$ cat src/rtl/id_hazard_scoreboard_pkg.sv
// Shared types for the ID-stage hazard scoreboard: FSM encoding, forward-select
// constants and the per-stage scoreboard entry.
package id_hazard_scoreboard_pkg;

    localparam int REG_AW = 5;
    localparam int FW_RF  = 0;

    typedef enum logic {
        ST_RUN   = 1'b0,
        ST_STALL = 1'b1
    } stall_state_e;

    typedef struct packed {
        logic              valid;
        logic [REG_AW-1:0] dest;
        logic              is_load;
    } sb_entry_t;

endpackage

$ cat src/rtl/id_hazard_scoreboard_if.sv
// ID-stage request/response bundle between the decode stage (master) and the
// hazard scoreboard (slave).
interface id_hazard_scoreboard_if #(
    parameter int NUM_RD_PORTS = 2,
    parameter int SEL_W        = 2
);
    import id_hazard_scoreboard_pkg::*;

    logic [NUM_RD_PORTS-1:0]             rd_valid;
    logic [NUM_RD_PORTS-1:0][REG_AW-1:0] rd_addr;
    logic                                issue_valid;
    logic                                issue_reg_write;
    logic                                issue_mem_read;
    logic [REG_AW-1:0]                   issue_dest;
    logic                                branch_taken;

    logic [NUM_RD_PORTS-1:0][SEL_W-1:0]  fw_sel;
    logic                                pc_write_enable;
    logic                                if_id_write_enable;
    logic                                id_ex_flush;
    logic                                if_id_flush;
    logic                                stall_active;
    logic [15:0]                         stall_count;

    modport master (
        output rd_valid, rd_addr, issue_valid, issue_reg_write, issue_mem_read,
               issue_dest, branch_taken,
        input  fw_sel, pc_write_enable, if_id_write_enable, id_ex_flush,
               if_id_flush, stall_active, stall_count
    );

    modport slave (
        input  rd_valid, rd_addr, issue_valid, issue_reg_write, issue_mem_read,
               issue_dest, branch_taken,
        output fw_sel, pc_write_enable, if_id_write_enable, id_ex_flush,
               if_id_flush, stall_active, stall_count
    );

endinterface

$ cat src/rtl/id_hazard_scoreboard_port_match.sv
// Per-read-port priority search over the scoreboard: youngest matching writer
// wins; a load too young to forward turns the hit into a hazard.
module hazard_port_match
    import id_hazard_scoreboard_pkg::*;
#(
    parameter int PIPE_DEPTH = 3,
    parameter int LOAD_LAT   = 2,
    parameter int SEL_W      = 2
) (
    input  logic                         rd_valid,
    input  logic [REG_AW-1:0]            rd_addr,
    input  sb_entry_t [PIPE_DEPTH:1]     sb,
    output logic [SEL_W-1:0]             fw_sel,
    output logic                         hazard
);

    int   hit_k;
    logic hit_load;

    always_comb begin
        hit_k    = 0;
        hit_load = 1'b0;
        // Walk oldest to youngest so the youngest match overwrites the rest.
        if (rd_valid && (rd_addr != '0)) begin
            for (int k = PIPE_DEPTH; k >= 1; k--) begin
                if (sb[k].valid && (sb[k].dest == rd_addr)) begin
                    hit_k    = k;
                    hit_load = sb[k].is_load;
                end
            end
        end
        hazard = (hit_k != 0) && hit_load && (hit_k < LOAD_LAT);
        fw_sel = hazard ? SEL_W'(FW_RF) : SEL_W'(hit_k);
    end

endmodule

$ cat src/rtl/id_hazard_scoreboard.sv
// ID-stage hazard scoreboard: tracks in-flight writers, picks forwarding
// sources per read port and stalls on load-use hazards.
module id_hazard_scoreboard
    import id_hazard_scoreboard_pkg::*;
#(
    parameter int NUM_RD_PORTS = 2,
    parameter int PIPE_DEPTH   = 3,
    parameter int LOAD_LAT     = 2,
    parameter int SEL_W        = $clog2(PIPE_DEPTH + 1)
) (
    input  logic                  clk,
    input  logic                  rst,
    id_hazard_scoreboard_if.slave bus
);

    sb_entry_t [PIPE_DEPTH:1]           sb_q;
    logic [NUM_RD_PORTS-1:0]            port_hazard;
    logic [NUM_RD_PORTS-1:0][SEL_W-1:0] port_sel;
    logic                               stall;
    stall_state_e                       state_q, state_d;
    logic [15:0]                        stall_count_q;

    for (genvar p = 0; p < NUM_RD_PORTS; p++) begin : g_port
        hazard_port_match #(
            .PIPE_DEPTH (PIPE_DEPTH),
            .LOAD_LAT   (LOAD_LAT),
            .SEL_W      (SEL_W)
        ) u_match (
            .rd_valid (bus.rd_valid[p]),
            .rd_addr  (bus.rd_addr[p]),
            .sb       (sb_q),
            .fw_sel   (port_sel[p]),
            .hazard   (port_hazard[p])
        );
    end

    assign stall = bus.issue_valid & (|port_hazard) & ~rst;

    // A stalled instruction stays in ID, so stage 1 receives a bubble while
    // older entries keep draining.
    always_ff @(posedge clk or posedge rst) begin
        if (rst) begin
            sb_q <= '0;
        end else begin
            if (stall) begin
                sb_q[1] <= '0;
            end else begin
                sb_q[1].valid   <= bus.issue_valid & bus.issue_reg_write & (bus.issue_dest != '0);
                sb_q[1].dest    <= bus.issue_dest;
                sb_q[1].is_load <= bus.issue_mem_read;
            end
            for (int k = 2; k <= PIPE_DEPTH; k++) begin
                sb_q[k] <= sb_q[k-1];
            end
        end
    end

    always_ff @(posedge clk or posedge rst) begin
        if (rst) state_q <= ST_RUN;
        else     state_q <= state_d;
    end

    always_comb begin
        state_d = state_q;
        case (state_q)
            ST_RUN:   if (stall)  state_d = ST_STALL;
            ST_STALL: if (!stall) state_d = ST_RUN;
            default:              state_d = ST_RUN;
        endcase
    end

    always_ff @(posedge clk or posedge rst) begin
        if (rst) stall_count_q <= '0;
        else if (stall && (stall_count_q != 16'hFFFF)) stall_count_q <= stall_count_q + 16'd1;
    end

    // Branch resolved under a stall is dropped; it re-resolves once operands forward.
    assign bus.fw_sel             = (stall || rst) ? '0 : port_sel;
    assign bus.pc_write_enable    = ~stall;
    assign bus.if_id_write_enable = ~stall;
    assign bus.id_ex_flush        = stall;
    assign bus.if_id_flush        = bus.branch_taken & ~stall & ~rst;
    assign bus.stall_active       = (state_q == ST_STALL);
    assign bus.stall_count        = stall_count_q;

endmodule

$ cat src/flat_wrapper.sv
// flat-port wrapper written by rule: the top's interface ports become plain ports
module id_hazard_scoreboard_flat import id_hazard_scoreboard_pkg::*;
#(
    parameter int NUM_RD_PORTS = 2,
    parameter int PIPE_DEPTH   = 3,
    parameter int LOAD_LAT     = 2,
    parameter int SEL_W        = $clog2(PIPE_DEPTH + 1)
)
  (clk, rst, bus_rd_valid, bus_rd_addr, bus_issue_valid, bus_issue_reg_write, bus_issue_mem_read, bus_issue_dest, bus_branch_taken, bus_fw_sel, bus_pc_write_enable, bus_if_id_write_enable, bus_id_ex_flush, bus_if_id_flush, bus_stall_active, bus_stall_count);
  id_hazard_scoreboard_if #(.NUM_RD_PORTS(NUM_RD_PORTS), .SEL_W(SEL_W)) bus_i ();
  input  logic clk;
  input  logic rst;
  input wire logic [$bits(bus_i.rd_valid)-1:0] bus_rd_valid;
  input wire logic [$bits(bus_i.rd_addr)-1:0] bus_rd_addr;
  input wire logic [$bits(bus_i.issue_valid)-1:0] bus_issue_valid;
  input wire logic [$bits(bus_i.issue_reg_write)-1:0] bus_issue_reg_write;
  input wire logic [$bits(bus_i.issue_mem_read)-1:0] bus_issue_mem_read;
  input wire logic [$bits(bus_i.issue_dest)-1:0] bus_issue_dest;
  input wire logic [$bits(bus_i.branch_taken)-1:0] bus_branch_taken;
  output wire logic [$bits(bus_i.fw_sel)-1:0] bus_fw_sel;
  output wire logic [$bits(bus_i.pc_write_enable)-1:0] bus_pc_write_enable;
  output wire logic [$bits(bus_i.if_id_write_enable)-1:0] bus_if_id_write_enable;
  output wire logic [$bits(bus_i.id_ex_flush)-1:0] bus_id_ex_flush;
  output wire logic [$bits(bus_i.if_id_flush)-1:0] bus_if_id_flush;
  output wire logic [$bits(bus_i.stall_active)-1:0] bus_stall_active;
  output wire logic [$bits(bus_i.stall_count)-1:0] bus_stall_count;
  assign bus_i.rd_valid = bus_rd_valid;
  assign bus_i.rd_addr = bus_rd_addr;
  assign bus_i.issue_valid = bus_issue_valid;
  assign bus_i.issue_reg_write = bus_issue_reg_write;
  assign bus_i.issue_mem_read = bus_issue_mem_read;
  assign bus_i.issue_dest = bus_issue_dest;
  assign bus_i.branch_taken = bus_branch_taken;
  assign bus_fw_sel = bus_i.fw_sel;
  assign bus_pc_write_enable = bus_i.pc_write_enable;
  assign bus_if_id_write_enable = bus_i.if_id_write_enable;
  assign bus_id_ex_flush = bus_i.id_ex_flush;
  assign bus_if_id_flush = bus_i.if_id_flush;
  assign bus_stall_active = bus_i.stall_active;
  assign bus_stall_count = bus_i.stall_count;
  id_hazard_scoreboard #(.NUM_RD_PORTS(NUM_RD_PORTS), .PIPE_DEPTH(PIPE_DEPTH), .LOAD_LAT(LOAD_LAT), .SEL_W(SEL_W)) u_core (.clk(clk), .rst(rst), .bus(bus_i));
endmodule
$ cat config.mk
export PLATFORM = asap7
export DESIGN_NAME = id_hazard_scoreboard_flat
export DESIGN_NICKNAME = d
export VERILOG_FILES = /design/src/rtl/id_hazard_scoreboard_pkg.sv /design/src/rtl/id_hazard_scoreboard_if.sv /design/src/rtl/id_hazard_scoreboard_port_match.sv /design/src/rtl/id_hazard_scoreboard.sv /design/src/flat_wrapper.sv
export SDC_FILE = /design/constraint.sdc
export NUM_CORES = 1
export LEC_CHECK = 0
export BUFFER_PORTS_ARGS = -buffer_cell BUFx2_ASAP7_75t_R
export CAP_MARGIN = 40
export CORE_ASPECT_RATIO = 0.9
export CORE_MARGIN = 2
export CORE_UTILIZATION = 45
export CORNER = TC
export CTS_CLUSTER_DIAMETER = 30
export DETAILED_ROUTE_END_ITERATION = 12
export GPL_TIMING_DRIVEN = 0
export PLACE_DENSITY = 0.68
export SYNTH_ARGS = -nofsm -noshare
export SYNTH_HDL_FRONTEND = slang
export SYNTH_HIERARCHICAL = 1
export SYNTH_MINIMUM_KEEP_SIZE = 0
export SYNTH_SLANG_ARGS = --single-unit
$ cat constraint.sdc
# times in ps, capacitances in fF
create_clock -name clk -period 470 [get_ports clk]
set_input_delay 94 -clock clk [delete_from_list [all_inputs] [get_ports clk]]
set_output_delay 94 -clock clk [all_outputs]
set_load 2 [all_outputs]
$ cat asap7_excerpts/config.mk
# Excerpt of asap7/config.mk
# A value set with ?= is a default, which the design's own settings replace.
export DONT_USE_CELLS          = *x1p*_ASAP7* *xp*_ASAP7*
export DONT_USE_CELLS          += SDF* ICG*
export MIN_ROUTING_LAYER       ?= M2
export MIN_CLK_ROUTING_LAYER   ?= M4
export MAX_ROUTING_LAYER       ?= M7
$ cat asap7_excerpts/tech.lef
# Excerpt of asap7/lef/asap7_tech_1x_201209.lef
LAYER M2
  TYPE ROUTING ;
  DIRECTION HORIZONTAL ;
  WIDTH 0.018 ;
  PITCH 0.045 0.036 ;
END M2
LAYER M3
  TYPE ROUTING ;
  DIRECTION VERTICAL ;
  PITCH 0.036 ;
  WIDTH 0.018 ;
END M3
LAYER M4
  TYPE ROUTING ;
  DIRECTION HORIZONTAL ;
  PITCH 0.048 ;
  WIDTH 0.024 ;
END M4
LAYER M5
  TYPE ROUTING ;
  DIRECTION VERTICAL ;
  PITCH 0.048 ;
  WIDTH 0.024 ;
END M5
LAYER M6
  TYPE ROUTING ;
  DIRECTION HORIZONTAL ;
  PITCH 0.064 ;
  WIDTH 0.032 ;
END M6
LAYER M7
  TYPE ROUTING ;
  DIRECTION VERTICAL ;
  PITCH 0.064 ;
  WIDTH 0.032 ;
  TYPE ROUTING ;
  DIRECTION VERTICAL ;
END M7
# Excerpt of asap7/lef/asap7sc7p5t_28_R_1x_220121a.lef
SITE asap7sc7p5t
  CLASS CORE ;
  SIZE 0.054 BY 0.270 ;
END asap7sc7p5t
$ cat asap7_excerpts/setRC.tcl
# Excerpt of asap7/setRC.tcl
# Resistance in kohm and capacitance in fF, per um of wire. Final timing uses extracted values instead.
set_layer_rc -layer M2 -resistance 4.62311E-02 -capacitance 1.84542E-01
set_layer_rc -layer M3 -resistance 3.63251E-02 -capacitance 1.53955E-01
set_layer_rc -layer M4 -resistance 2.03083E-02 -capacitance 1.89434E-01
set_layer_rc -layer M5 -resistance 1.93005E-02 -capacitance 1.71593E-01
set_layer_rc -layer M6 -resistance 1.18619E-02 -capacitance 1.76146E-01
set_layer_rc -layer M7 -resistance 1.25311E-02 -capacitance 1.47030E-01
set_wire_rc -signal -resistance 3.23151E-02 -capacitance 1.73323E-01
set_wire_rc -clock -resistance 5.13971E-02 -capacitance 1.44549E-01
$ cat asap7_excerpts/cells.lib
/* An excerpt, not the whole library; the values are those that the flow read. Cells: for some kinds
   of gate, the type with the most instances after synthesis (run 1). It also covers part of the
   worst setup path after synthesis (run 1). Delay tables are given for some arcs of that path, cut
   to the rows and columns near its slews and loads. Of an arc's conditions, only those that set its
   delay on the path are kept. The other tables are samples, cut to their first index points. All
   files have the units and conditions of the first. Everything else is left out. */
/* asap7/lib/NLDM/asap7sc7p5t_INVBUF_RVT_TT_nldm_220122.lib.gz */
library (asap7sc7p5t_INVBUF_RVT_TT_nldm_211120) {
  delay_model : table_lookup;
  capacitive_load_unit (1,ff);
  leakage_power_unit : "1pW";
  time_unit : "1ps";
  voltage_unit : "1V";
  nom_temperature : 25;
  nom_voltage : 0.7;
  operating_conditions (PVT_0P7V_25C) {
    process : 1;
    temperature : 25;
    voltage : 0.7;
  }
  lu_table_template (delay_template_7x7_x1) {
    variable_1 : input_net_transition;
    variable_2 : total_output_net_capacitance;
  }
  cell (BUFx2_ASAP7_75t_R) {
    area : 0.0729;
    pin (Y) {
      direction : output;
      function : "A";
      timing () {
        related_pin : "A";
        timing_sense : positive_unate;
        timing_type : combinational;
        cell_fall (delay_template_7x7_x1) {
          index_1 ("10, 20, 40, 80");
          index_2 ("1.44, 2.88, 5.76, 11.52");
          values ( \
            "20.1543, 23.2247, 28.4881, 38.1668", \
            "23.8343, 26.8191, 32.0155, 41.7962", \
            "30.2713, 33.4216, 38.7057, 48.4234", \
            "39.1506, 42.5447, 48.1008, 57.9234" \
          );
        }
      }
    }
    pin (A) {
      direction : input;
      capacitance : 0.534279;
    }
  }
  cell (INVx1_ASAP7_75t_R) {
    area : 0.04374;
    leakage_power () {
      value : 51.1588;
    }
    pin (Y) {
      direction : output;
      function : "!A";
    }
    pin (A) {
      direction : input;
      capacitance : 0.619928;
    }
  }
}
/* asap7/lib/NLDM/asap7sc7p5t_OA_RVT_TT_nldm_211120.lib.gz */
library (asap7sc7p5t_OA_RVT_TT_nldm_211120) {
  lu_table_template (delay_template_7x7_x1) {
    variable_1 : input_net_transition;
    variable_2 : total_output_net_capacitance;
  }
  cell (OAI21x1_ASAP7_75t_R) {
    area : 0.11664;
    pin (Y) {
      direction : output;
      function : "(!A1 * !A2) + (!B)";
      timing () {
        related_pin : "A1";
        timing_sense : negative_unate;
        timing_type : combinational;
        cell_fall (delay_template_7x7_x1) {
          index_1 ("20, 40");
          index_2 ("0.72, 1.44");
          values ( \
            "10.4612, 12.9974", \
            "12.9795, 16.0822" \
          );
        }
      }
    }
    pin (A1) {
      direction : input;
      capacitance : 1.1124;
    }
    pin (A2) {
      direction : input;
      capacitance : 0.952497;
    }
    pin (B) {
      direction : input;
      capacitance : 1.25069;
    }
  }
}
/* asap7/lib/NLDM/asap7sc7p5t_SEQ_RVT_TT_nldm_220123.lib */
library (asap7sc7p5t_SEQ_RVT_TT_nldm_220123) {
  power_lut_template (passive_power_template_7x1) {
    variable_1 : input_transition_time;
  }
  cell (DFFASRHQNx1_ASAP7_75t_R) {
    area : 0.37908;
    leakage_power () {
      value : 288.555;
    }
    pin (QN) {
      direction : output;
      function : "IQN";
    }
    pin (CLK) {
      direction : input;
      capacitance : 0.462899;
      internal_power () {
        when : "(!D * !RESETN * !SETN * !QN)";
        rise_power (passive_power_template_7x1) {
          index_1 ("5, 10");
          values ( \
            "0.267014, 0.264108" \
          );
        }
      }
    }
    pin (D) {
      direction : input;
      capacitance : 0.561679;
    }
    pin (RESETN) {
      direction : input;
      capacitance : 0.73979;
    }
    pin (SETN) {
      direction : input;
      capacitance : 1.07945;
    }
    ff (IQN,IQNN) {
      clear : "!SETN";
      clocked_on : "CLK";
      next_state : "!D";
      preset : "!RESETN";
    }
  }
}
/* asap7/lib/NLDM/asap7sc7p5t_SIMPLE_RVT_TT_nldm_211120.lib.gz */
library (asap7sc7p5t_SIMPLE_RVT_TT_nldm_211120) {
  lu_table_template (delay_template_7x7_x1) {
    variable_1 : input_net_transition;
    variable_2 : total_output_net_capacitance;
  }
  power_lut_template (power_template_7x7_x1) {
    variable_1 : input_transition_time;
    variable_2 : total_output_net_capacitance;
  }
  cell (AND4x2_ASAP7_75t_R) {
    area : 0.11664;
    pin (Y) {
      direction : output;
      function : "(A * B * C * D)";
      timing () {
        related_pin : "D";
        timing_sense : positive_unate;
        timing_type : combinational;
        cell_rise (delay_template_7x7_x1) {
          index_1 ("10, 20, 40");
          index_2 ("1.44, 2.88");
          values ( \
            "36.7973, 41.5265", \
            "38.3768, 43.1163", \
            "41.1233, 45.8647" \
          );
        }
      }
    }
    pin (A) {
      direction : input;
      capacitance : 0.594102;
    }
    pin (B) {
      direction : input;
      capacitance : 0.551155;
    }
    pin (C) {
      direction : input;
      capacitance : 0.548683;
    }
    pin (D) {
      direction : input;
      capacitance : 0.565816;
    }
  }
  cell (AND5x1_ASAP7_75t_R) {
    area : 0.11664;
    pin (Y) {
      direction : output;
      function : "(A * B * C * D * E)";
      timing () {
        related_pin : "C";
        timing_sense : positive_unate;
        timing_type : combinational;
        cell_rise (delay_template_7x7_x1) {
          index_1 ("10, 20, 40");
          index_2 ("5.76, 11.52");
          values ( \
            "60.15, 83.6899", \
            "62.0912, 85.6268", \
            "65.6967, 89.2544" \
          );
        }
      }
    }
    pin (A) {
      direction : input;
      capacitance : 0.515454;
    }
    pin (B) {
      direction : input;
      capacitance : 0.467662;
    }
    pin (C) {
      direction : input;
      capacitance : 0.466734;
    }
    pin (D) {
      direction : input;
      capacitance : 0.468173;
    }
    pin (E) {
      direction : input;
      capacitance : 0.505024;
    }
  }
  cell (OR2x2_ASAP7_75t_R) {
    area : 0.08748;
    pin (Y) {
      direction : output;
      function : "(A) + (B)";
      timing () {
        related_pin : "B";
        timing_sense : positive_unate;
        timing_type : combinational;
        cell_fall (delay_template_7x7_x1) {
          index_1 ("10, 20, 40");
          index_2 ("1.44, 2.88");
          values ( \
            "24.0987, 27.5225", \
            "27.3217, 30.7461", \
            "33.2661, 36.7419" \
          );
        }
      }
    }
    pin (A) {
      direction : input;
      capacitance : 0.506717;
    }
    pin (B) {
      direction : input;
      capacitance : 0.520764;
    }
  }
  cell (XNOR2x1_ASAP7_75t_R) {
    area : 0.17496;
    pin (Y) {
      direction : output;
      function : "(A * B) + (!A * !B)";
      timing () {
        related_pin : "B";
        timing_sense : positive_unate;
        timing_type : combinational;
        when : "A";
        cell_rise (delay_template_7x7_x1) {
          index_1 ("5, 10");
          index_2 ("0.72, 1.44, 2.88");
          values ( \
            "19.3658, 21.4455, 24.9626", \
            "20.511, 22.589, 26.14" \
          );
        }
      }
    }
    pin (A) {
      direction : input;
      capacitance : 1.51956;
    }
    pin (B) {
      direction : input;
      capacitance : 1.51635;
    }
  }
  cell (XNOR2x2_ASAP7_75t_R) {
    area : 0.16038;
    leakage_power () {
      value : 236.537;
    }
    pin (Y) {
      direction : output;
      function : "(A * B) + (!A * !B)";
      internal_power () {
        related_pin : "B";
        when : "!A";
        rise_power (power_template_7x7_x1) {
          index_1 ("5, 10");
          index_2 ("1.44, 2.88");
          values ( \
            "0.489691, 0.497529", \
            "0.485732, 0.493245" \
          );
        }
      }
    }
    pin (A) {
      direction : input;
      capacitance : 0.972655;
    }
    pin (B) {
      direction : input;
      capacitance : 0.940348;
    }
  }
}
Cells and area after synthesis (run 1), for the excerpt's cell types
Instances and area
  INVx1: number 44, area of all instances 1.925 µm²
  DFFASRHQNx1: number 38, area of all instances 14.405 µm²
  XNOR2x2: number 24, area of all instances 3.849 µm²
  XNOR2x1: number 11, area of all instances 1.925 µm²
  AND5x1: number 4, area of all instances 0.467 µm²
  BUFx2: number 4, area of all instances 0.292 µm²
  AND4x2: number 2, area of all instances 0.233 µm²
  OAI21x1: number 2, area of all instances 0.233 µm²
  OR2x2: number 1, area of all instances 0.087 µm²
  types not in the excerpt (22): number 82, area of all instances 9.010 µm²
  all cells: number 212, area of all instances 32.426 µm²

Slew, load and delay along the worst setup path after synthesis (run 1)
OpenSTA, ideal clock, no wires.
Launch
  path type: input to output
  input arrival: 94.0 ps
Arc by arc
  XNOR2x1: timing arc B -> Y, edge in and out rise -> rise, input slew 0.0 ps, fanout 1, load 0.57 fF, arc delay 17.8 ps, arrival at the output 111.8 ps
  AND4x2: timing arc D -> Y, edge in and out rise -> rise, input slew 17.6 ps, fanout 3, load 2.23 fF, arc delay 40.6 ps, arrival at the output 152.4 ps
  AND5x1: timing arc C -> Y, edge in and out rise -> rise, input slew 20.4 ps, fanout 1, load 1.11 fF, arc delay 43.2 ps, arrival at the output 195.5 ps
  OAI21x1: timing arc A1 -> Y, edge in and out rise -> fall, input slew 20.1 ps, fanout 2, load 1.04 fF, arc delay 11.6 ps, arrival at the output 207.1 ps
  BUFx2: timing arc A -> Y, edge in and out fall -> fall, input slew 13.5 ps, fanout 10, load 5.41 fF, arc delay 29.1 ps, arrival at the output 236.2 ps
  OR2x2: timing arc B -> Y, edge in and out fall -> fall, input slew 22.5 ps, fanout 2, load 1.10 fF, arc delay 27.3 ps, arrival at the output 263.5 ps
  BUFx2: timing arc A -> Y, edge in and out fall -> fall, input slew 10.2 ps, fanout 11, load 7.73 fF, arc delay 31.9 ps, arrival at the output 295.4 ps
  BUFx2: timing arc A -> Y, edge in and out fall -> fall, input slew 30.1 ps, fanout 1, load 2.00 fF, arc delay 28.3 ps, arrival at the output 323.6 ps
End of the path
  arrival: 323.6 ps
  required time: 376.0 ps
  setup slack: 52.4 ps

==> results of run 1 <==
-- state kept, by name (all words and copies together) (netlist names) --
| register | count |
|---|---|
| u_core/sb_q | 19 |
| u_core/bus.stall_active | 1 |
| u_core/bus.stall_count | 16 |
-- per-layer routing --
metal  vias up  part of all wire [%]  GRT usage (%)
M7           -                     0              0
M6           0                     0              0
M5           0                   4.9          1.724
M4          29                    10          2.608
M3         114                    46          9.417
M2        1145                    39          11.04
M1         810                     -              -
-- worst paths after layout --
| kind | startpoint | to | slack (ps) |
|---|---|---|---|
| max in group asynchronous | rst | u_core/sb_q[18] | 344 |
| max reg2reg | u_core/sb_q[3] | u_core/bus.stall_count[13] | 81 |
| min in group asynchronous | rst | u_core/bus.stall_count[2] | 54 |
| min reg2reg | u_core/sb_q[6] | u_core/sb_q[13] | 46 |
| max | u_core/sb_q[3] | bus_pc_write_enable | 25 |
| min | u_core/sb_q[6] | u_core/sb_q[13] | 46 |
-- cell type report --
cell class | instances | area (um^2)
Buffer | 4 | 0.3499
Clock buffer | 7 | 0.7144
Clock inverter | 1 | 0.07290
Fill cell | 402 | 26.86
Inverter | 42 | 1.895
Multi-Input combinational cell | 123 | 15.56
Sequential cell | 36 | 13.65
Tap cell | 56 | 1.633
Tie cell | 36 | 1.575
Timing Repair Buffer | 49 | 3.835
-- worst max-delay path: cells and delay by family (launching register included) --
family                    cells  cell delay, ps
xor gates and xnor gates      1              24
buffers and inverters         3              67
DFF                           1              65
and+or+nand+nor               3             125
AOI/OAI and AO/OA             1              13
-- layout by cell type, fill, tap and decap left out, types with 5 or more instances in the layout --
cell / instances
TIEHIx1: 36
BUFx2: 54
AOI21x1: 5
XNOR2x2: 24
XNOR2x1: 11
AND2x2: 11
OR4x1: 8
OR3x1: 7
OA211x2: 6
INVx1: 38
DFFASRHQNx1: 36
AND3x1: 9
-- power breakdown --
part / switching [W] / internal (W) / leakage [nW]
combinational: 0.0000167 / 0.0000152 / 22.3
clock: 0.0000311 / 0.0000259 / 0.895
sequential: 0.00000111 / 0.0000661 / 6.09
-- repair_timing --
action                     in CTS  in global routing
gates resized for setup         3                  0
setup buffers                   1                  0
cloned                          0                  0
setup endpoints to repair       3                  2
pin swaps                       1                  0
-- stage by stage --
step | area [um^2] | utilization (%) | setup slack (ps) | power (W)
after floorplan | 33.11 | - | 52.39 | 0.00009257
after global placement | 38.17 | 57.72 | -11.03 | 0.0001001
after detailed placement | 38.51 | 58.22 | -11.32 | 0.0001013
after CTS | 39.35 | 59.50 | 5.383 | 0.0001572
after global routing | 39.28 | 59.39 | 10.57 | 0.0001614
final | 39.28 | 59.39 | 24.98 | 0.0001562
==> summary.md, run 1 <==
| Metric | Value |
|---|---|
| Drt pass-1 iters | 2 |
| CP max-delay cell | DFFASRHQNx1 |
| Cts hold-fix bufs | 0 |
| RSZ-0062 raised after global routing | false |
| Share of layout cells above drive strength 1 | 41.61% |
| Worst setup SP type | flip-flop |
| TritonCTS Buffers | 5 |
| Crit Path Max Fanout | 12 |
| # port buffers | 47 |
| Period utilization | 94.69% |
| Status | complete, no violations |
| Post-Syn Area | 31.58 um^2 |
| Ports | 48 |
| Fin cells | 354 |
| Leak pwr | 29.25 nW |
| Drt drc | 0 |
| Data arrival time of the worst path | 351 ps |
| M4 routed WL | 62 um |
| CTS tree | done |
| Clk pin slew, worst setup/hold paths | 34 ps |
| Setup Skew | 5.759 ps |
| Ant diodes | 0 |
| Worst min path class | reg -> reg |
| Worst skew pair latency | 54 ps |
| WHS Path Cells | 1 |
| Crit path top cell by count | BUFx2 |
| Relative slew slack | 79.65% |
| Area growth syn-to-layout | 24.38% |
| Endpoint type of the worst setup path | primary output |
| CTS max path bufs | 2 |
| Width of the chip | 12.83 um |
| M3 routed WL | 283 um |
| Largest net degree at the start of global routing | 29 |
| Placeable Area | 66.13 um^2 |
| Crit-path max cell delay | 65 ps |
| Total track usage | 5.057% |
| Wl on M2 | 239 um |
| Max_cap viols | 0 |
| Final WL | 616 um |
| CTS root buffer | BUFx2 |
| Drt initial violations | 35 |
| Nets@finish | 320 |
| Post-Synthesis Cells | 208 |
| Gpl congestion | 0.5762 |
| Hold_ws | 45.65 ps |
| Rows | 28 |
| Slew Viols, Final | 0 |
| Crit path cell chain | INVx2 > XNOR2x1 > AND4x2 > AND5x1 > OAI21x1 > OR2x2 > BUFx2 > BUFx2 |
| Die Y | 11.95 um |
| Initial Util | 47.75% |
| Critical path data required time | 376 ps |
| Vias | 2098 |
| Min Tclk post-route | 445.0 ps |
| First-pass GRT wire length | 992 um |
| Peak VDD IR | 0.001563 V |
| Kind of critical path | reg -> out |
| Number of global-route vias before repair | 1997 |
| Global route overflow | 0 |
| Final setup fails | 0 |
| ANT nets after route | 0 |
| CTS sink cnt | 36 |
| Pwr Density | 3976 mW/mm^2 |
| Least-Margin Pin Slew | 65.10 ps |
| Setup TNS | 0 ps |
| YS warnings | 35 |
| Post-DP HPWL | 495.3 um |
| Fmax | 2247 MHz |
| DIE AREA | 153.3 um^2 |
| Hold violation count in the final report | 0 |
| Worst reg2reg path depth | 10 |
| Via density | 5.927 |
| Mapped Avg Cell Area | 0.1518 um^2 |
| H-tree levels | 2 |
| Drt wl/cell | 1.740 um |
| Placed insts | 347 |
Note: power is estimated with default switching activity, not from simulation.
==> inputs of run 2 (changes only) <==
BUFFER_PORTS_ARGS = -buffer_cell BUFx4_ASAP7_75t_R   (was -buffer_cell BUFx2_ASAP7_75t_R)
==> summary.md, run 2 (same netlist as run 1, synthesis figures left out) <==
| Metric | Value |
|---|---|
| Hold_ws | 49.66 ps (was 45.65 ps) |
| Crit path cell chain | INVx2 > XNOR2x1 > AND4x2 > AND5x1 > OAI21x1 > OR2x2 > BUFx2 > BUFx4 (was INVx2 > XNOR2x1 > AND4x2 > AND5x1 > OAI21x1 > OR2x2 > BUFx2 > BUFx2) |
| Global routing usage on M3 | 9.478% (was 9.417%) |
| Relative slew slack | 65.16% (was 79.65%) |
| Total track usage | 4.998% (was 5.057%) |
| Min Tclk post-route | 452.0 ps (was 445.0 ps) |
| Pwr Density | 3766 mW/mm^2 (was 3976 mW/mm^2) |
| Cts hold-fix bufs | 0 (unchanged) |
| Post-DP HPWL | 498.4 um (was 495.3 um) |
| Max FFs per register | 19 (unchanged) |
| Critical path data required time | 376 ps (about the same) |
| Crit-path max cell delay | 65 ps (about the same) |
| CP max-delay cell | DFFASRHQNx1 (unchanged) |
| Placeable Area | 66.13 um^2 (unchanged) |
| Slew Viols, Final | 0 (unchanged) |
| Data arrival time of the worst path | 358 ps (was 351 ps) |
| Drt pass-1 iters | 4 (was 2) |
| Hold EP | u_core/sb_q[12] (was u_core/sb_q[13]) |
| Worst min path class | reg -> reg (unchanged) |
| Most common cell after layout, fill and taps aside | BUFx4 (was BUFx2) |
| M4 Track Usage GR | 2.479% (was 2.608%) |
| Worst skew pair latency | 53 ps (was 54 ps) |
| Leak pwr | 32.67 nW (was 29.25 nW) |
| Clk pin slew, worst setup/hold paths | 37 ps (was 34 ps) |
| Initial Util | 47.75% (unchanged) |
| Crit Path Max Fanout | 12 (unchanged) |
| RSZ-0062 raised after global routing | false (unchanged) |
| CTS tree | done (unchanged) |
| Largest net degree at the start of global routing | 17 (was 29) |
| Die Y | 11.95 um (unchanged) |
| Kind of critical path | reg -> out (unchanged) |
| ANT nets after route | 0 (unchanged) |
| Peak VDD IR | 0.001162 V (was 0.001563 V) |
| Period utilization | 96.17% (was 94.69%) |
| Largest reg by FF count | u_core/sb_q (unchanged) |
| Least-Margin Pin Slew | 111.5 ps (was 65.10 ps) |
| Share of layout cells above drive strength 1 | 41.28% (was 41.61%) |
| Drt initial violations | 108 (was 35) |
| Endpoint type of the worst setup path | primary output (unchanged) |
| Max_cap viols | 0 (unchanged) |
| Delay-heaviest family, CP | simple AND/OR/NAND/NOR gates (unchanged) |
| Final instance area | 40.53 um^2 (was 39.28 um^2) |
| Area growth syn-to-layout | 28.35% (was 24.38%) |
| # port buffers | 47 (unchanged) |
| GR peak layer | M2 (unchanged) |
| Nets@finish | 321 (was 320) |
| Most frequent cells in the layout | BUFx4 (47), INVx1 (39), DFFASRHQNx1 (36), TIEHIx1 (36), XNOR2x2 (24) (was BUFx2 (54), INVx1 (38), DFFASRHQNx1 (36), TIEHIx1 (36), XNOR2x2 (24)) |
| CTS sink cnt | 36 (unchanged) |
| Ports | 48 (unchanged) |
| Drt wl/cell | 1.723 um (was 1.740 um) |
| Worst slack at placement | -16.72 ps (was -11.32 ps) |
| Via density | 5.983 (was 5.927) |
| Worst hold path startpoint | u_core/sb_q[5] (was u_core/sb_q[6]) |
| First-pass GRT wire length | 984 um (was 992 um) |
| TritonCTS Buffers | 5 (unchanged) |
| Fillers | 379 (was 402) |
| Worst reg2reg path depth | 10 (unchanged) |
| WHS Path Cells | 1 (unchanged) |
| Worst path bufs/invs | 3 (unchanged) |
| Rows | 28 (unchanged) |
| Setup ws final | 17.99 ps (was 24.98 ps) |
| Gpl congestion | 0.5770 (was 0.5762) |
| H-tree levels | 2 (unchanged) |
| Drt drc | 0 (unchanged) |
| Status | complete, no violations (unchanged) |
| Fmax | 2212 MHz (was 2247 MHz) |
| CTS max path bufs | 2 (unchanged) |
| Final setup fails | 0 (unchanged) |
| Final WL | 610 um (was 616 um) |
| R2R Setup Slk | 76 ps (was 81 ps) |
| Worst R2R End | u_core/bus.stall_count[9] (was u_core/bus.stall_count[13]) |
| CTS root buffer | BUFx2 (unchanged) |
| Worst r2r src | u_core/sb_q[3] (unchanged) |
| M2 Usage GRT | 10.84% (was 11.04%) |
| Global route overflow | 0 (unchanged) |
| Hold violation count in the final report | 0 (unchanged) |
| Ant diodes | 0 (unchanged) |
| Setup Skew | 5.885 ps (was 5.759 ps) |
| Total placed instance area | 39.89 um^2 (was 38.51 um^2) |
| DIE AREA | 153.3 um^2 (unchanged) |
| Width of the chip | 12.83 um (unchanged) |
| Number of global-route vias before repair | 1998 (was 1997) |
| Worst setup SP type | flip-flop (unchanged) |
| Vias | 2118 (was 2098) |
[run 2: cell types whose count changed in the layout (fill, tap and decap cells not counted), moves of 2 or more]
cell	previous run	this run
BUFx4	0	47
BUFx2	54	7
BUFx10	0	2
BUFx8	2	0
[run 2: metal layers]
metal	share of wire [%]	vias up	wire [um]
M6	0	0	0
M1	-	812	-
M4	9.3	34	57
M3	45	121	274
M7	0	-	0
M2	40	1151	244
M5	5.6	0	34
[run 2: layout make-up]
type	instances	area [um^2]	share of cell area, %
Sequential cell	36	13.65	33.67
Inverter	42	1.881	4.640
Multi-Input combinational cell	123	15.56	38.38
Tap cell	56	1.633	4.029
Tie cell	36	1.575	3.885
Buffer	4	0.3499	0.8633
Timing Repair Buffer	50	5.234	12.91
Clock buffer	6	0.5686	1.403
Clock inverter	1	0.08748	0.2158
[run 2: worst max path at each step]
stage | start | to | slack (ps) | depth (start not counted)
after floorplan | bus_rd_addr[1] | bus_pc_write_enable | 52 | 8
after global placement | bus_rd_addr[6] | bus_pc_write_enable | -16 | 10
after detailed placement | bus_rd_addr[6] | bus_pc_write_enable | -17 | 10
after CTS | u_core/sb_q[3] | bus_pc_write_enable | 16 | 8
after global routing | u_core/sb_q[4] | bus_pc_write_enable | 3 | 8
final | u_core/sb_q[3] | bus_pc_write_enable | 18 | 8
[run 2: what timing repair did]
action                                  4_1_cts  5_1_grt
endpoints found under the setup margin        3        0
resized for setup                             3        0
setup buffers                                 1        0
[run 2: stage by stage]
| step | total power, W | TNS [ps] | utilization [%] | instances |
|---|---|---|---|---|
| floorplan | 0.00009257 | 0 | - | 243 |
| global placement | 0.0001022 | -23.76 | 59.79 | 346 |
| detailed placement | 0.0001032 | -26.85 | 60.32 | 348 |
| CTS | 0.0001540 | 0 | 61.29 | 354 |
| global route | 0.0001578 | 0 | 61.29 | 354 |
| finish | 0.0001526 | 0 | 61.29 | 354 |
[run 2: report_power, final]
| part | total, W | internal, W | leakage (nW) | switching (W) |
|---|---|---|---|---|
| clock | 0.0000514 | 0.0000208 | 0.750 | 0.0000305 |
| combinational | 0.0000340 | 0.0000173 | 25.8 | 0.0000167 |
| sequential | 0.0000673 | 0.0000662 | 6.09 | 0.00000112 |
[run 2: worst register-to-register path: stages (launching register included)]
cell and delay [ps]:
DFFASRHQNx1 65, INVx2 19, XNOR2x1 25, AND4x2 42
AND5x1 46, OAI21x1 14, BUFx3 28, OR5x1 50
BUFx3 27, OR4x1 46, XNOR2x1 14
==> inputs of run 3 (changes only) <==
ABC_AREA = 1   (was unset)
CTS_BUF_LIST = BUFx8_ASAP7_75t_R   (was unset)
PLACE_DENSITY = 0.67   (was 0.68)
==> summary.md, run 3 <==
| Metric | Value |
|---|---|
| Status | complete, no violations (unchanged) |
| Relative slew slack | 45.00% (was 65.16%) |
| Largest reg by FF count | u_core/sb_q (unchanged) |
| Die Y | 12.57 um (was 11.95 um) |
| Setup ws final | 19.44 ps (was 17.99 ps) |
| # port buffers | 47 (unchanged) |
| CTS sink cnt | 36 (unchanged) |
| Hold violation count in the final report | 0 (unchanged) |
| Kind of critical path | reg -> out (unchanged) |
| Endpoint type of the worst setup path | primary output (unchanged) |
| Share of layout cells above drive strength 1 | 27.04% (was 41.28%) |
| Via density | 5.329 (was 5.983) |
| Leak pwr | 35.28 nW (was 32.67 nW) |
| Fmax | 2219 MHz (was 2212 MHz) |
| Final WL | 646 um (was 610 um) |
| Width of the chip | 13.52 um (was 12.83 um) |
| Crit Path Max Fanout | 11 (was 12) |
| Number of global-route vias before repair | 2210 (was 1998) |
| Setup bufs post-CTS | 0 (was 1) |
| Placeable Area | 79.10 um^2 (was 66.13 um^2) |
| YS warnings | 35 (unchanged) |
| Clk pin slew, worst setup/hold paths | 15 ps (was 37 ps) |
| Placed insts | 409 (was 348) |
| Worst setup SP type | flip-flop (unchanged) |
| Rows | 31 (was 28) |
| CTS root buffer | BUFx8 (was BUFx2) |
| Data arrival time of the worst path | 357 ps (was 358 ps) |
| Drt pass-1 iters | 3 (was 4) |
| Slew Viols, Final | 0 (unchanged) |
| Initial Util | 46.43% (was 47.75%) |
| Setup TNS | 0 ps (unchanged) |
| Multi-input logic area | 20.54 um^2 (was 15.56 um^2) |
| DIE AREA | 170.0 um^2 (was 153.3 um^2) |
| Most frequent cells in the layout | INVx1 (48), BUFx4 (47), NOR2x1 (37) (was BUFx4 (47), INVx1 (39), DFFASRHQNx1 (36), TIEHIx1 (36), XNOR2x2 (24)) |
| Least-Margin Pin Slew | 176.0 ps (was 111.5 ps) |
| Min Tclk post-route | 450.6 ps (was 452.0 ps) |
| Worst skew pair latency | 47 ps (was 53 ps) |
| Ports | 48 (unchanged) |
| Nets@finish | 377 (was 321) |
| Critical path data required time | 376 ps (about the same) |
| First-pass GRT wire length | 1052 um (was 984 um) |
| Worst slack at placement | 7.575 ps (was -16.72 ps) |
| Design Power | 0.0001799 W (was 0.0001526 W) |
| Mapped Avg Cell Area | 0.1386 um^2 (was 0.1518 um^2) |
| ANT nets after route | 0 (unchanged) |
| RSZ-0062 raised after global routing | false (unchanged) |
| Worst min path class | reg -> reg (unchanged) |
| CTS tree | done (unchanged) |
| H-tree levels | 2 (unchanged) |
| Hold_ws | 53.95 ps (was 49.66 ps) |
| Fin cells | 417 (was 354) |
| Largest net degree at the start of global routing | 43 (was 17) |
| Drt drc | 0 (unchanged) |
| TritonCTS Buffers | 5 (unchanged) |
| Global route overflow | 0 (unchanged) |
| Register area | 13.65 um^2 (unchanged) |
| Post-DP HPWL | 539.4 um (was 498.4 um) |
| Pwr Density | 3905 mW/mm^2 (was 3766 mW/mm^2) |
| Post-Syn Area | 36.73 um^2 (was 31.58 um^2) |
| Fillers | 470 (was 379) |
| Max_cap viols | 0 (unchanged) |
| Post-Synthesis Cells | 265 (was 208) |
| Ant diodes | 0 (unchanged) |
| Setup Skew | 2.398 ps (was 5.885 ps) |
| Peak VDD IR | 0.001180 V (was 0.001162 V) |
| Max FFs per register | 19 (unchanged) |
| Drt wl/cell | 1.549 um (was 1.723 um) |
| Drt initial violations | 46 (was 108) |
| Area growth syn-to-layout | 25.45% (was 28.35%) |
| Most common cell after layout, fill and taps aside | INVx1 (was BUFx4) |
| Final setup fails | 0 (unchanged) |
| Total track usage | 4.818% (was 4.998%) |
| Vias | 2222 (was 2118) |
| Gpl congestion | 0.5702 (was 0.5770) |
| CTS max path bufs | 2 (unchanged) |
| Period utilization | 95.86% (was 96.17%) |
run 3: changes by cell type in the layout (fill, tap and decap cells not counted), moves of 8 or more:
cell and delta:
NOR2x1 +35, XNOR2x2 -24, NAND2x1 +33, XOR2x1 +10, OR4x1 -8, XNOR2x1 +9, INVx1 +9
run 3: where the power goes:
group	switching, W	internal [W]
clock	0.0000304	0.0000440
sequential	0.00000120	0.0000657
combinational	0.0000221	0.0000165
run 3: per-layer routing:
| metal | vias to the layer above | routed length (um) | GRT usage [%] |
|---|---|---|---|
| M5 | 0 | 31 | 1.872 |
| M4 | 34 | 60 | 2.387 |
| M1 | 885 | - | - |
| M2 | 1210 | 261 | 10.69 |
| M3 | 93 | 293 | 8.761 |
| M6 | 0 | 0 | 0 |
| M7 | - | 0 | 0 |
run 3: worst max-delay path, cell delays in order (launching register included):
cell and delay (ps):
DFFASRHQNx1 56, INVx1 25, XNOR2x1 30, NAND2x1 16, NOR3x1 20, AND3x1 28, OA21x2 25, NAND2x1 24
BUFx6f 35, BUFx2 21, BUFx4 26
run 3: worst paths after layout:
path,startpoint,endpoint,slack (ps),cells after the start
setup / recovery,u_core/sb_q[3],bus_pc_write_enable,19,10
hold / removal,u_core/sb_q[13],u_core/sb_q[20],54,1
setup reg to reg,u_core/sb_q[4],u_core/bus.stall_count[8],111,11
hold reg to reg,u_core/sb_q[13],u_core/sb_q[20],54,1
max in group asynchronous,rst,u_core/sb_q[19],342,2
min in group asynchronous,rst,u_core/sb_q[2],93,2
run 3: repair_timing:
| item | in CTS | in global routing |
|---|---|---|
| resized for setup | 0 | 2 |
| hold buffers | 0 | 0 |
| endpoints found under the setup margin | 0 | 1 |
run 3: cell type report:
class	instances	share of cell area, %
Buffer	2	0.4747
Clock buffer	6	2.278
Clock inverter	2	0.1899
Inverter	51	5.095
Multi-Input combinational cell	175	44.59
Sequential cell	36	29.62
Tap cell	62	3.924
Tie cell	36	3.418
Timing Repair Buffer	47	10.41
run 3: metrics by stage:
stage               util, %  cell area, um^2
floorplan                 -            38.26
global placement      56.72            44.86
detailed placement    56.72            44.86
CTS                   58.16            46.00
global route          58.25            46.07
finish                58.25            46.07
